==> src/rtl/uart_pkg.sv <==
// Shared constants and FSM state encoding for the UART receive path.
package uart_pkg;

  localparam int unsigned OVERSAMPLE = 16;
  localparam int unsigned MID_TICK   = 7;
  localparam int unsigned LAST_TICK  = 15;

  typedef enum logic [2:0] {
    StIdle,
    StStart,
    StData,
    StPar,
    StStop,
    StBreak
  } rx_state_e;

endpackage

==> src/rtl/uart_rx_sync.sv <==
// Two-flop synchroniser for the asynchronous serial line; resets to the idle (high) level.
module uart_rx_sync (
  input  logic clk,
  input  logic reset_n,
  input  logic d_i,
  output logic q_o
);

  logic meta_q;
  logic sync_q;

  always_ff @(posedge clk or negedge reset_n) begin
    if (!reset_n) begin
      meta_q <= 1'b1;
      sync_q <= 1'b1;
    end else begin
      meta_q <= d_i;
      sync_q <= meta_q;
    end
  end

  assign q_o = sync_q;

endmodule

==> src/rtl/uart_rx.sv <==
// 16x-oversampling UART receiver with a one-entry holding register.
// Define UART_RX_PARITY_EN to add a parity bit (PARITY_ODD selects sense) and parity_err.
module uart_rx
  import uart_pkg::*;
#(
  parameter int unsigned DBIT       = 8,
  parameter int unsigned SB_TICK    = 16,
  parameter int unsigned PARITY_ODD = 0
) (
  input  logic            clk,
  input  logic            reset_n,
  input  logic            rx,
  input  logic            s_tick,
  input  logic            rx_rd,
  output logic [DBIT-1:0] rx_dout,
  output logic            rx_valid,
  output logic            rx_done_tick,
  output logic            frame_err,
`ifdef UART_RX_PARITY_EN
  output logic            parity_err,
`endif
  output logic            overrun_err
);

  // s_cnt must also reach SB_TICK-1 for 1.5/2 stop-bit configurations.
  localparam int unsigned SMax = (SB_TICK > OVERSAMPLE) ? SB_TICK : OVERSAMPLE;
  localparam int unsigned SW   = $clog2(SMax);
  localparam int unsigned NW   = (DBIT > 1) ? $clog2(DBIT) : 1;

  rx_state_e       state_q, state_d;
  logic [SW-1:0]   s_cnt_q, s_cnt_d;
  logic [NW-1:0]   n_cnt_q, n_cnt_d;
  logic [DBIT-1:0] shreg_q, shreg_d;
  logic [DBIT-1:0] rx_dout_q, rx_dout_d;
  logic            rx_valid_q, rx_valid_d;
  logic            done_q, done_d;
  logic            frame_err_q, frame_err_d;
  logic            overrun_q, overrun_d;
  logic            rxs;
  logic            commit;
  logic            stop_bad;

  uart_rx_sync u_sync (
    .clk     (clk),
    .reset_n (reset_n),
    .d_i     (rx),
    .q_o     (rxs)
  );

`ifdef UART_RX_PARITY_EN
  logic par_q, par_d;
  logic par_err_q, par_err_d;
  logic par_bad;
  assign par_bad = ((^shreg_q) ^ par_q) != PARITY_ODD[0];
`else
  logic unused_parity_odd;
  assign unused_parity_odd = PARITY_ODD[0];
`endif

  always_comb begin
    state_d  = state_q;
    s_cnt_d  = s_cnt_q;
    n_cnt_d  = n_cnt_q;
    shreg_d  = shreg_q;
    commit   = 1'b0;
    stop_bad = 1'b0;
`ifdef UART_RX_PARITY_EN
    par_d    = par_q;
`endif
    unique case (state_q)
      StIdle: begin
        if (!rxs) begin
          state_d = StStart;
          s_cnt_d = '0;
        end
      end
      StStart: begin
        if (s_tick) begin
          if (s_cnt_q == SW'(MID_TICK)) begin
            // A start bit that is gone by mid-bit is treated as a glitch.
            if (!rxs) begin
              state_d = StData;
              s_cnt_d = '0;
              n_cnt_d = '0;
            end else begin
              state_d = StIdle;
            end
          end else begin
            s_cnt_d = s_cnt_q + 1'b1;
          end
        end
      end
      StData: begin
        if (s_tick) begin
          if (s_cnt_q == SW'(LAST_TICK)) begin
            shreg_d = {rxs, shreg_q[DBIT-1:1]};
            s_cnt_d = '0;
            if (n_cnt_q == NW'(DBIT - 1)) begin
`ifdef UART_RX_PARITY_EN
              state_d = StPar;
`else
              state_d = StStop;
`endif
            end else begin
              n_cnt_d = n_cnt_q + 1'b1;
            end
          end else begin
            s_cnt_d = s_cnt_q + 1'b1;
          end
        end
      end
      StPar: begin
`ifdef UART_RX_PARITY_EN
        if (s_tick) begin
          if (s_cnt_q == SW'(LAST_TICK)) begin
            par_d   = rxs;
            s_cnt_d = '0;
            state_d = StStop;
          end else begin
            s_cnt_d = s_cnt_q + 1'b1;
          end
        end
`else
        state_d = StIdle;
`endif
      end
      StStop: begin
        if (s_tick) begin
          if (s_cnt_q == SW'(SB_TICK - 1)) begin
            if (rxs) begin
              commit  = 1'b1;
              state_d = StIdle;
            end else begin
              stop_bad = 1'b1;
              state_d  = StBreak;
            end
          end else begin
            s_cnt_d = s_cnt_q + 1'b1;
          end
        end
      end
      StBreak: begin
        // Hold here until the line idles so a stuck-low line cannot retrigger.
        if (rxs) begin
          state_d = StIdle;
        end
      end
      default: state_d = StIdle;
    endcase
  end

  always_comb begin
    rx_dout_d   = commit ? shreg_q : rx_dout_q;
    done_d      = commit;
    rx_valid_d  = rx_valid_q;
    frame_err_d = frame_err_q;
    overrun_d   = overrun_q;
    if (rx_rd) begin
      rx_valid_d  = 1'b0;
      frame_err_d = 1'b0;
      overrun_d   = 1'b0;
    end
    if (commit) begin
      rx_valid_d = 1'b1;
      if (rx_valid_q && !rx_rd) begin
        overrun_d = 1'b1;
      end
    end
    if (stop_bad) begin
      frame_err_d = 1'b1;
    end
  end

`ifdef UART_RX_PARITY_EN
  always_comb begin
    par_err_d = par_err_q;
    if (rx_rd) begin
      par_err_d = 1'b0;
    end
    if (commit && par_bad) begin
      par_err_d = 1'b1;
    end
  end

  always_ff @(posedge clk or negedge reset_n) begin
    if (!reset_n) begin
      par_q     <= 1'b0;
      par_err_q <= 1'b0;
    end else begin
      par_q     <= par_d;
      par_err_q <= par_err_d;
    end
  end

  assign parity_err = par_err_q;
`endif

  always_ff @(posedge clk or negedge reset_n) begin
    if (!reset_n) begin
      state_q     <= StIdle;
      s_cnt_q     <= '0;
      n_cnt_q     <= '0;
      shreg_q     <= '0;
      rx_dout_q   <= '0;
      rx_valid_q  <= 1'b0;
      done_q      <= 1'b0;
      frame_err_q <= 1'b0;
      overrun_q   <= 1'b0;
    end else begin
      state_q     <= state_d;
      s_cnt_q     <= s_cnt_d;
      n_cnt_q     <= n_cnt_d;
      shreg_q     <= shreg_d;
      rx_dout_q   <= rx_dout_d;
      rx_valid_q  <= rx_valid_d;
      done_q      <= done_d;
      frame_err_q <= frame_err_d;
      overrun_q   <= overrun_d;
    end
  end

  assign rx_dout      = rx_dout_q;
  assign rx_valid     = rx_valid_q;
  assign rx_done_tick = done_q;
  assign frame_err    = frame_err_q;
  assign overrun_err  = overrun_q;

endmodule

==> config.mk <==
export PLATFORM = ihp-sg13g2
export DESIGN_NAME = uart_rx
export DESIGN_NICKNAME = d
export VERILOG_FILES = /design/src/rtl/uart_pkg.sv /design/src/rtl/uart_rx_sync.sv /design/src/rtl/uart_rx.sv
export SDC_FILE = /design/constraint.sdc
export NUM_CORES = 1
export LEC_CHECK = 0
export ABC_AREA = 1
export BUFFER_PORTS_ARGS = -buffer_cell sg13g2_buf_2
export CAP_MARGIN = 20
export CORE_MARGIN = 20
export CORE_UTILIZATION = 57
export CTS_CLUSTER_DIAMETER = 120
export CTS_CLUSTER_SIZE = 8
export DETAILED_ROUTE_END_ITERATION = 6
export PLACE_DENSITY = 0.81
export SETUP_SLACK_MARGIN = 0.2
export SYNTH_ARGS = -nofsm -noshare
export SYNTH_HDL_FRONTEND = slang
export SYNTH_SLANG_ARGS = --single-unit
==> constraint.sdc <==
create_clock -name clk -period 1.1 [get_ports clk]
set_input_delay 0.11 -clock clk [delete_from_list [all_inputs] [get_ports clk]]
set_output_delay 0.11 -clock clk [all_outputs]
set_load 0.02 [all_outputs]
# Yosys cells after proc, flatten, opt, wreduce, memory -nomap -nowiden
# Index checks and enable logic that the tools add are counted.
# totals
ff_bits	32
wordCells	84
# op_classes
n_addsub	2
eq_ne	19
n_mux	41
reduce_logical	11
# ops
operator	n
2-to-1 mux 3 bit	16
2-to-1 mux 4 bit	7
inequality test 2 bit (second input constant)	11
one-hot mux 4 bit (4 select lines)	1
one-hot mux 3 bit (5 select lines)	1
2-to-1 mux 1 bit	14
equality test 3 bit (second input constant)	3
AND reduction 9 bit	1
AND reduction 7 bit	1
one-hot mux 3 bit (2 select lines)	1
nonzero test 2 bit	3
AND reduction 5 bit	1
adder 4 x 1 -> 4 bit (second input constant)	1
equality test 4 x 3 -> 1 bit (second input constant)	1
equality test 4 bit (second input constant)	1
nonzero test 4 bit	1
adder 3 x 1 -> 3 bit (second input constant)	1
equality test 3 x 1 -> 1 bit (second input constant)	1
equality test 3 x 2 -> 1 bit (second input constant)	1
logical NOT 3 bit	1
AND reduction 3 bit	1
2-to-1 mux 2 bit	1
inequality test 2 x 1 -> 1 bit (second input constant)	1
logical AND 1 bit	1
logical NOT 1 bit	1

# Longest topological paths before layout
# Gate-level depths: netlist of the first run.
# depth
depth_word	5
depth_mapped	10

# Modules after synthesis
# From an unflattened synthesis of the first run, not the netlist that was laid out.
# unflattened
hier_cells	183
hier_area_um2	2823.2
# by_module_without_submodules
mod	instances	cells_each	area_per_inst_um2	seq_area_each_um2
uart_rx	1	179	2710.7	1469.7
uart_rx_sync	1	4	112.5	98.0

# Least setup slack after synthesis of the first run
# No wires, ideal clock.
# synth_timing
kind	flip-flop to flip-flop
startpoint	reg state_q[2]
endpoint	reg s_cnt_q[0]
setup_time_ps	119
arrival_ps	854
required_ps	981
path_slack_ps	127
stages_incl_launch_ff	10
n_path_buf	1
path_cell_list	dfrbpq_1 > inv_4 > nand3_1 > buf_4 > nor2b_2 > nor2_2 > nor2_2 > nand2_2 > nand2_1 > nand2_1
# synth_via
elab_chain_len	3
# synth_rtl
item	line_no	text
from (decl)	uart_rx.sv:30	rx_state_e state_q, state_d;
from (signal assigned)	uart_rx.sv:200	state_q <= StIdle;
from (signal assigned)	uart_rx.sv:210	state_q <= state_d;
equality test 3 bit, or another cell as far along	uart_rx.sv:70	unique case (state_q)
nonzero test 4 bit (no line) / inequality test 2 bit (equally long branches)	n/a	
AND reduction 5 bit (no line)	n/a	
to (signal assigned)	uart_rx.sv:211	s_cnt_q <= s_cnt_d;
to (decl)	uart_rx.sv:31	logic [SW-1:0] s_cnt_q, s_cnt_d;
# Parallel ways exist; a longest one is shown, timed or not.
# A chain may end at the register's enable or synchronous reset.

# Final worst setup path of the first run
# layout_timing
startpoint	reg s_cnt_q[1]
endpoint	reg n_cnt_q[1]
# layout_via
elab_chain_len	3
# layout_rtl
item	line_no	text
equality test 4 bit / equality test 4 x 3 -> 1 bit (equally long branches)	uart_rx.sv:95, uart_rx.sv:79	
inequality test 2 bit (no line)	n/a	
AND reduction 7 bit (no line) (*)	n/a	
to (signal assigned)	uart_rx.sv:212	n_cnt_q <= n_cnt_d;
to (decl)	uart_rx.sv:32	logic [NW-1:0] n_cnt_q, n_cnt_d;
# Mark *: on every way between the ends. The rest lies on a longest branch, timed or not.

==> results.sh, run 1 <==
export IMPL_finalCritPeriodShare=1.00
export IMPL_avgSynthCellArea_sq_um=15.4
export IMPL_yosys_warnings=1
export IMPL_die_w_um=111
export IMPL_ys_seq_area_frac=0.548
export IMPL_grt_start_max_net_pins=9
export IMPL_dr_pass1_iters=4
export IMPL_fmax_mhz=905
export IMPL_num_rows=18
export IMPL_power_density_mw_per_mm2=1030
export IMPL_root_buffer="buf_4"
export IMPL_hold_path_class="input port to asynchronous set/reset pin"
export IMPL_metal4_usage=0
export IMPL_syn_inst=186
export IMPL_worstPathArrival_ns=1.21
export IMPL_cp_start_kind="flop"
export IMPL_vias=1512
export IMPL_p_leak_uw=0.0949
export IMPL_hold_violations=0
export IMPL_dpl_cell_area_sq_mm=0.00305
export IMPL_gp_congestion=0.492
export IMPL_violations="negative setup slack"
export IMPL_metal3_usage=0.0880
export IMPL_cts_sinks=32
export IMPL_multi_input_area_sq_mm=0.00119
export IMPL_dp_hpwl_um=3400
export IMPL_regArea_sq_mm=0.00158
export IMPL_dieHeight_um=111
export IMPL_wl_per_cell_um=22.3
export IMPL_final_nets=266
export IMPL_clkTransAtPathRegs_ns=0.04
export IMPL_critPathCaptureType="flop"
export IMPL_cts_max_level=3
export IMPL_grt_overflow_total=0
export IMPL_grt_pass1_wl_um=8730
export IMPL_worstPathRequired_ns=1.21
export IMPL_post_route_min_period_ns=1.10
export IMPL_worstMarginPinSlew_ns=0.233
export IMPL_port_buffer_count=16
export IMPL_outcome="finished with violations"
export IMPL_cts_tree="built"
export IMPL_layout_drive_gt1_share=0.343
export IMPL_drc=0
export IMPL_top_usage_layer="Metal2"
export IMPL_postLayoutCellArea_sq_mm=0.00373
export IMPL_gr_usage_metal2=0.183
export IMPL_place_ws_ns=-0.0160
export IMPL_drt_iter0_drc=174
export IMPL_cts_buffers=9
export IMPL_clock_latency_ns=0.22
export IMPL_core_sq_mm=0.00480
export IMPL_ys_seq_elements=32
export IMPL_synthDominantCellAreaShare=0.548
export IMPL_syn2layout_area_growth_pct=30.4
export IMPL_ios=17
export IMPL_start_util=0.596
export IMPL_finalWirelength_um=5920
export IMPL_relSlewSlack=0.907
export IMPL_synth_flop_cell="dfrbpq_1"
export IMPL_peakVddDrop_mv=11.0
export IMPL_clockBufferDepth=2
export IMPL_drv_fanout=0
export IMPL_antenna_found_initial=0
export IMPL_tapCellCount=0
export IMPL_num_antenna_cells=0
export IMPL_synth_area_sq_mm=0.00286
export IMPL_fillers=195
export IMPL_track_usage=0.0644
export IMPL_worst_path_max_fanout=3
export IMPL_slew_violations=0
export IMPL_grt_setup_unrepaired="true"
export IMPL_syn_nets=191
export IMPL_fin_skew_ns=0.00405
export IMPL_ant_nets=0
export IMPL_crit_type="flop to flop"
export IMPL_maxCapViolations=0
export IMPL_netlist_cell_type_count=23
export IMPL_detail_route_vias_per_cell=5.71
export IMPL_grt_pass1_vias=1434
export IMPL_yosysTopAreaCell="dfrbpq_1"
export IMPL_setup_viol=2
export IMPL_setup_ws_ns=-0.00452
export IMPL_final_util=0.777
export IMPL_synth_area_leaders="dfrbpq_1 55%, nand2_1 15%, o21ai_1 8.2%"
export IMPL_dieArea_sq_mm=0.0123
## cell families after synthesis
kind of cell,count (synthesis),share of synthesized area
muxes,1,0.00634
xor gates and xnor gates,3,0.0152
buffers and inverters,27,0.0691
and+or+nand+nor,93,0.264
DFF,32,0.548
AOI/OAI and AO/OA,30,0.0982
## final timing paths
check                                         from                endpoint  slack, ns  cells after the start
min reg2reg                u_sync.meta_q$_DFF_PN1_    u_sync.q_o$_DFF_PN1_       0.21                      0
max                         s_cnt_q[1]$_DFFE_PN0P_  n_cnt_q[1]$_DFFE_PN0P_     -0.005                     11
max in group asynchronous                  reset_n    rx_valid$_DFFE_PN0P_       0.69                      2
max reg2reg                 s_cnt_q[1]$_DFFE_PN0P_  n_cnt_q[1]$_DFFE_PN0P_     -0.005                     11
min                                        reset_n  shreg_q[7]$_DFFE_PN0P_       0.11                      1
min in group clk                            s_tick  n_cnt_q[2]$_DFFE_PN0P_       0.18                      5
## layer usage
metal   vias to the layer above  wire length [um]
Metal5                        -                 0
Metal4                        0               430
Metal3                       73              2180
Metal2                      675              3310
Metal1                      764                 -
## per-stage QoR
step           hold WS, ns  instances  setup TNS, ns  power (uW)
3_5_place_dp         0.193        210        -0.0189        2680
5_1_grt             0.0952        265         -0.562        4050
6_report             0.108        265       -0.00899        3840
2_1_floorplan        0.161        186              0        2510
3_3_place_gp         0.184        210              0        2630
4_1_cts             0.0130        253              0        3530
## cell usage in the layout (no fill, tap or decap), types with 6 or more instances in the layout
| master | synthesis | routed |
|---|---|---|
| buf_1 | 0 | 41 |
| nand2_1 | 58 | 38 |
| nand3_1 | 12 | 12 |
| nor2_2 | 4 | 7 |
| o21ai_1 | 26 | 26 |
| dfrbpq_2 | 0 | 6 |
| inv_1 | 19 | 15 |
| nand2_2 | 5 | 25 |
| buf_4 | 2 | 12 |
| buf_2 | 1 | 24 |
| dfrbpq_1 | 32 | 26 |
## area by class of cell
class                      count  area share
clock buffer                  15      0.0467
sequential                    32       0.423
timing repair buffer          68       0.172
multi-input combinational    127       0.318
inverter                      23      0.0403
## synth_stat cells (2+ instances only)
| master | count |
|---|---|
| nand2_1 | 58 |
| buf_4 | 2 |
| nor2b_2 | 3 |
| nor2_1 | 8 |
| nor2_2 | 4 |
| xnor2_1 | 2 |
| inv_2 | 3 |
| dfrbpq_1 | 32 |
| o21ai_1 | 26 |
| a21oi_1 | 2 |
| inv_1 | 19 |
| nand3_1 | 12 |
| nand2_2 | 5 |
## critical path, cell delays in order, from the launching register on
cell	delay [ns]
dfrbpq_2	0.20
nand2_2	0.06
nor2b_2	0.08
nand2_2	0.08
buf_2	0.10
nand2_2	0.03
o21ai_1	0.08
buf_1	0.10
inv_2	0.05
buf_1	0.07
nand3_1	0.08
nand2_1	0.05
## flip-flops by register name, indices dropped and copies added, names as in the netlist
signal         flops
rx_dout            8
shreg_q            8
s_cnt_q            4
n_cnt_q            3
state_q            3
frame_err          1
overrun_err        1
rx_done_tick       1
rx_valid           1
u_sync.meta_q      1
u_sync.q_o         1
## where the power goes
group	switching (uW)	total (uW)	internal (uW)
sequential	79.8	1840	1760
clock	281	641	360
combinational	799	1360	566
total	1160	3840	2680
## what timing repair did
action,CTS,global route
resized for setup,15,33
hold buffers,1,1
endpoints found under the hold margin,1,1
endpoints found under the setup margin,30,30
pin swaps,11,14
cloned,0,0
setup buffers,27,11
No activity file was read; power rests on OpenSTA's default activity.
==> run 2, diff against run 1 <==
CORE_UTILIZATION = 50   (was 57)
PLACE_DENSITY = 0.72   (was 0.81)
==> run 2 against run 1 <==
The flow now finishes without violations. Worst setup slack better by 0.045 ns. Design area decreased by 2.3%. Register-to-register slack improved by 0.05 ns. Die area up 8.8%. Sequential share of layout area rose by 1.0 points. Hold slack got worse by 0.076 ns. Fmax up 4.3%. Core utilization down 10 points. Global-route usage shrank 0.88 points. Cell count decreased by 0.75%. Critical endpoint is now state_q[1]$_DFFE_PN0P_.
==> results.sh, run 2 (synthesis results as in run 1) <==
export IMPL_outcome="finished clean"
export IMPL_maxCapViolations=0
export IMPL_finalWirelength_um=5250
export IMPL_power_frac_clock=0.175
export IMPL_p_leak_uw=0.131
export IMPL_hold_violations=0
export IMPL_post_route_min_period_ns=1.06
export IMPL_drv_fanout=0
export IMPL_cp_start_kind="flop"
export IMPL_cts_sinks=32
export IMPL_critPathCaptureType="flop"
export IMPL_antenna_found_initial=0
export IMPL_clockBufferDepth=2
export IMPL_dp_hpwl_um=3520
export IMPL_detail_route_vias_per_cell=5.60
export IMPL_power_density_mw_per_mm2=1020
export IMPL_cts_buffers=9
export IMPL_num_antenna_cells=0
export IMPL_core_sq_mm=0.00541
export IMPL_worstPathRequired_ns=1.20
export IMPL_die_w_um=116
export IMPL_power_frac_seq=0.491
export IMPL_dp_cells=213
export IMPL_dieHeight_um=116
export IMPL_switchingPower_uw=1060
export IMPL_layout_commonest_cell="nand2_1"
export IMPL_pwr_share_comb=0.334
export IMPL_final_cell_mix="49 x nand2_1, 44 x buf_1, 26 x o21ai_1"
export IMPL_dr_pass1_iters=4
export IMPL_cp_startpoint="state_q[2]$_DFFE_PN0P_"
export IMPL_grt_start_max_net_pins=9
export IMPL_fin_skew_ns=0.00435
export IMPL_root_buffer="buf_4"
export IMPL_grt_pass1_vias=1429
export IMPL_drc=0
export IMPL_num_rows=19
export IMPL_cts_tree="built"
export IMPL_worstMarginPinSlew_ns=0.239
export IMPL_final_nets=263
export IMPL_tapCellCount=0
export IMPL_finalCritPeriodShare=0.963
export IMPL_track_usage=0.0556
export IMPL_worstHoldStart="rx_rd"
export IMPL_syn2layout_area_growth_pct=27.4
export IMPL_worstPathArrival_ns=1.16
export IMPL_swShare=0.286
export IMPL_r2r_slack_ns=0.04
export IMPL_clock_latency_ns=0.22
export IMPL_cts_max_level=3
export IMPL_relSlewSlack=0.905
export IMPL_r2r_start="state_q[2]$_DFFE_PN0P_"
export IMPL_peakVddDrop_mv=11.3
export IMPL_gp_congestion=0.504
export IMPL_grt_pass1_wl_um=8290
export IMPL_drt_iter0_drc=130
export IMPL_crit_type="flop to flop"
export IMPL_fmax_mhz=944
export IMPL_ant_nets=0
export IMPL_dieArea_sq_mm=0.0134
export IMPL_layout_drive_gt1_share=0.274
export IMPL_vias=1474
export IMPL_clkTransAtPathRegs_ns=0.04
export IMPL_setup_ws_ns=0.0406
export IMPL_setup_viol=0
export IMPL_final_util=0.674
export IMPL_ios=17
export IMPL_grt_overflow_total=0
export IMPL_p_int_uw=2660
export IMPL_slew_violations=0
export IMPL_fin_cells=263
export IMPL_grt_setup_unrepaired="true"
export IMPL_wl_per_cell_um=20.0
export IMPL_port_buffer_count=16
export IMPL_hold_path_class="input port to flop"
export IMPL_hold_slack_ns=0.0324
export IMPL_place_ws_ns=0.00759
export IMPL_start_util=0.529
export IMPL_worst_path_max_fanout=5
run 2: changes by cell type in the layout (fill, tap and decap cells not counted), sizes merged:
cell and delta:
buf -1, dlygate4sd3 -1
run 2: layout make-up:
class,instances,area [sq um]
Multi-Input combinational cell,127,1140
Sequential cell,32,1580
Timing Repair Buffer,65,604
Inverter,23,142
Clock buffer,16,181
Fill cell,274,1770
run 2: worst max-delay path, stage by stage (launching register included):
cell and delay, ns:
dfrbpq_2 0.22, inv_4 0.03, buf_1 0.08, nand2_1 0.07, nand2_1 0.08, o21ai_1 0.06, nand2_1 0.08, nor2_2 0.12
nand2_2 0.11, nand2_1 0.05, nand2_1 0.04
run 2: final timing paths:
path,end,depth (start not counted)
worst min register to register,u_sync.q_o$_DFF_PN1_,0
worst max register to register,state_q[1]$_DFFE_PN0P_,10
min in group asynchronous,rx_dout[3]$_DFFE_PN0P_,1
worst max-delay path,state_q[1]$_DFFE_PN0P_,10
worst min-delay path,overrun_err$_DFF_PN0_,2
max in group asynchronous,state_q[0]$_DFFE_PN0P_,2
run 2: metal layers:
metal,GRT usage,wire length (um),up-vias
Metal1,-,-,759
Metal2,0.143,2970,675
Metal3,0.0865,2090,40
Metal4,0,196,0
Metal5,0,0,-
run 2: power groups by stage:
stage          sequential, uW  combinational, uW  clock (uW)
6_report                 1830               1240         652
2_1_floorplan            1840                670           0
4_1_cts                  1830               1050         673
3_5_place_dp             1860                840           0
3_3_place_gp             1850                806           0
5_1_grt                  1840               1370         725
run 2: timing repair:
action                                 CTS  global route
hold buffers                             1             0
setup endpoints to repair               29            30
setup buffers                           26             7
pin swaps                                9             8
endpoints found under the hold margin    1             0
resized for setup                       12            12
run 2: per-stage QoR:
| step | total power, uW | instance area, sq um | setup TNS [ns] |
|---|---|---|---|
| floorplan | 2510 | 2880 | 0 |
| global placement | 2660 | 3090 | 0 |
| detailed placement | 2700 | 3090 | 0 |
| CTS | 3550 | 3520 | 0 |
| global route | 3930 | 3650 | -0.224 |
| finish | 3730 | 3650 | 0 |
==> run 3, diff against run 2 <==
HOLD_SLACK_MARGIN = 0.02   (was not set)
SYNTH_HIERARCHICAL = 1   (was not set)
==> run 3 against run 2 <==
Worst setup slack better by 0.048 ns. Sequential share of layout area grew 1.2 points. First-iteration DRC count decreased by 3.1%. Cell count is 4.9% lower. Total power decreased by 3.1%. Routed wire length about the same. Clock-buffer cell count is the same. Register-to-register slack gained 0.05 ns. Clock power is 0.6% higher. Combinational power is 14% lower. Synthesized cell count decreased by 1.6%. Core utilization fell by 1.3 points. Critical endpoint is now n_cnt_q[2]$_DFFE_PN0P_. Largest cell class unchanged.
==> results.sh, run 3 <==
export IMPL_clkTransAtPathRegs_ns=0.04
export IMPL_ys_seq_elements=32
export IMPL_finalCritPeriodShare=0.920
export IMPL_track_usage=0.0581
export IMPL_synth_area_leaders="dfrbpq_1 56%, nand2_1 13%, o21ai_1 7.7%"
export IMPL_slew_violations=0
export IMPL_drc=0
export IMPL_dr_pass1_iters=4
export IMPL_setup_viol=0
export IMPL_postLayoutCellArea_sq_mm=0.00355
export IMPL_avgSynthCellArea_sq_um=15.4
export IMPL_cts_max_level=3
export IMPL_grt_overflow_total=0
export IMPL_ios=17
export IMPL_switchingPower_uw=1020
export IMPL_clock_latency_ns=0.22
export IMPL_worstPathRequired_ns=1.19
export IMPL_dp_cells=208
export IMPL_clockBufferDepth=2
export IMPL_vias=1405
export IMPL_grt_pass1_vias=1356
export IMPL_finalWirelength_um=5250
export IMPL_antenna_found_initial=0
export IMPL_yosysTopAreaCell="dfrbpq_1"
export IMPL_pwr_share_comb=0.295
export IMPL_dr_wl_metal4_um=259
export IMPL_final_util=0.661
export IMPL_drv_fanout=0
export IMPL_ant_nets=0
export IMPL_cts_tree="built"
export IMPL_dieHeight_um=115
export IMPL_grt_start_max_net_pins=9
export IMPL_netlist_cell_type_count=23
export IMPL_layout_drive_gt1_share=0.344
export IMPL_cts_buffers=9
export IMPL_maxCapViolations=0
export IMPL_syn2layout_area_growth_pct=25.9
export IMPL_peakVddDrop_mv=13.5
export IMPL_root_buffer="buf_4"
export IMPL_power_frac_seq=0.523
export IMPL_fin_cells=250
export IMPL_port_buffer_count=16
export IMPL_synth_most_common_cell="nand2_1"
export IMPL_post_route_min_period_ns=1.01
export IMPL_ys_seq_area_frac=0.555
export IMPL_detail_route_vias_per_cell=5.62
export IMPL_grt_pass1_wl_um=8140
export IMPL_start_util=0.525
export IMPL_hold_violations=0
export IMPL_yosys_warnings=4
export IMPL_critPathCaptureType="flop"
export IMPL_die_w_um=115
export IMPL_dieArea_sq_mm=0.0133
export IMPL_setup_tns_ns=0
export IMPL_yosys_top_cells_count="52 x nand2_1, 32 x dfrbpq_1, 24 x o21ai_1"
export IMPL_num_antenna_cells=0
export IMPL_core_sq_mm=0.00538
export IMPL_crit_type="flop to flop"
export IMPL_worstMarginPinSlew_ns=0.235
export IMPL_final_cell_mix="36 x nand2_1, 34 x buf_1, 24 x o21ai_1, 24 x dfrbpq_1, 22 x buf_2"
export IMPL_synth_area_sq_mm=0.00282
export IMPL_wl_metal2_um=2980
export IMPL_fin_skew_ns=0.00492
export IMPL_p_int_uw=2590
export IMPL_synthDominantCellAreaShare=0.555
export IMPL_hold_path_class="input port to asynchronous set/reset pin"
export IMPL_dpl_cell_area_sq_mm=0.00302
export IMPL_layout_commonest_cell="nand2_1"
export IMPL_outcome="finished clean"
export IMPL_drt_iter0_drc=126
export IMPL_fmax_mhz=988
export IMPL_cts_sinks=32
export IMPL_worst_path_max_fanout=6
export IMPL_final_nets=250
export IMPL_syn_inst=183
export IMPL_num_rows=19
export IMPL_relSlewSlack=0.906
export IMPL_synth_flop_cell="dfrbpq_1"
export IMPL_cp_start_kind="flop"
export IMPL_wl_per_cell_um=21.0
export IMPL_power_frac_clock=0.182
export IMPL_swShare=0.282
export IMPL_tapCellCount=0
export IMPL_metal3_length_um=2010
export IMPL_gp_congestion=0.472
export IMPL_worstPathArrival_ns=1.10
export IMPL_grt_setup_unrepaired="true"
export IMPL_power_density_mw_per_mm2=1020
export IMPL_p_leak_uw=0.135
export IMPL_dp_hpwl_um=3520
export IMPL_syn_nets=188
run 3: cell types whose count changed after synthesis, sizes merged:
cell    previous run  this run
nor3               0         2
a21oi              3         4
nand4              0         1
xnor2              2         0
xor2               1         2
o21ai             26        24
nand2             63        56
nand3             12        11
nor2              12        14
nand3b             1         0
nand2b             1         4
nor2b              4         3
inv               23        24
run 3: cell type report:
class | instances | area [sq um]
clock buffer | 16 | 181
fill | 267 | 1820
inverter | 24 | 160
multi-input combinational | 123 | 1140
sequential | 32 | 1580
timing repair buffer | 55 | 486
run 3: what timing repair did:
action / in CTS / in global routing
resized for setup: 28 / 15
hold buffers: 1 / 1
pin swaps: 19 / 16
setup buffers: 19 / 5
hold endpoints to repair: 2 / 1
endpoints found under the setup margin: 29 / 29
run 3: logic make-up (layout without fill, tap and decap cells):
kind of cell | after synthesis | after routing | synth area share
xor gates and xnor gates | 2 | 2 | 0.0103
muxes | 1 | 1 | 0.00643
DFF | 32 | 32 | 0.555
and+or+nand+nor | 91 | 91 | 0.262
buffers and inverters | 28 | 95 | 0.0694
AOI/OAI and AO/OA | 29 | 29 | 0.0964
run 3: per-layer routing:
metal	vias up	global-route usage	share of wire
Metal1	733	-	-
Metal2	622	0.163	0.57
Metal5	-	0	0
Metal4	0	0.00149	0.049
Metal3	50	0.0786	0.38
run 3: path summary, 6_finish.rpt:
check | from | to | slack [ns] | depth (start not counted)
setup / recovery | s_cnt_q[1]$_DFFE_PN0P_ | n_cnt_q[2]$_DFFE_PN0P_ | 0.09 | 7
hold / removal | reset_n | shreg_q[0]$_DFFE_PN0P_ | 0.13 | 1
setup reg to reg | s_cnt_q[1]$_DFFE_PN0P_ | n_cnt_q[2]$_DFFE_PN0P_ | 0.09 | 7
max in group asynchronous | reset_n | s_cnt_q[1]$_DFFE_PN0P_ | 0.66 | 2
hold reg to reg | u_sync/meta_q$_DFF_PN1_ | u_sync/q_o$_DFF_PN1_ | 0.19 | 0
min in group clk | u_sync/meta_q$_DFF_PN1_ | u_sync/q_o$_DFF_PN1_ | 0.19 | 0
run 3: per-stage QoR:
step	hold slack [ns]	worst slack, ns	total power (uW)
after floorplan	0.158	0.120	2460
after global placement	0.187	0.0681	2590
after detailed placement	0.184	0.00716	2650
after CTS	0.0147	0.0899	3520
after global routing	0.123	0.00851	3790
final	0.130	0.0883	3610
run 3: power groups by stage:
stage | combinational (uW) | sequential, uW | clock (uW)
final | 1070 | 1890 | 656
after global routing | 1180 | 1900 | 716
after CTS | 974 | 1870 | 667
after detailed placement | 770 | 1880 | 0
after global placement | 718 | 1880 | 0
after floorplan | 598 | 1870 | 0
run 3: worst max-delay path, stage by stage (launching register included):
cell	delay (ns)
dfrbpq_2	0.19
nand3_1	0.08
buf_4	0.10
nor2_2	0.07
nand2_2	0.07
a21oi_2	0.13
nand2_2	0.13
o21ai_1	0.11
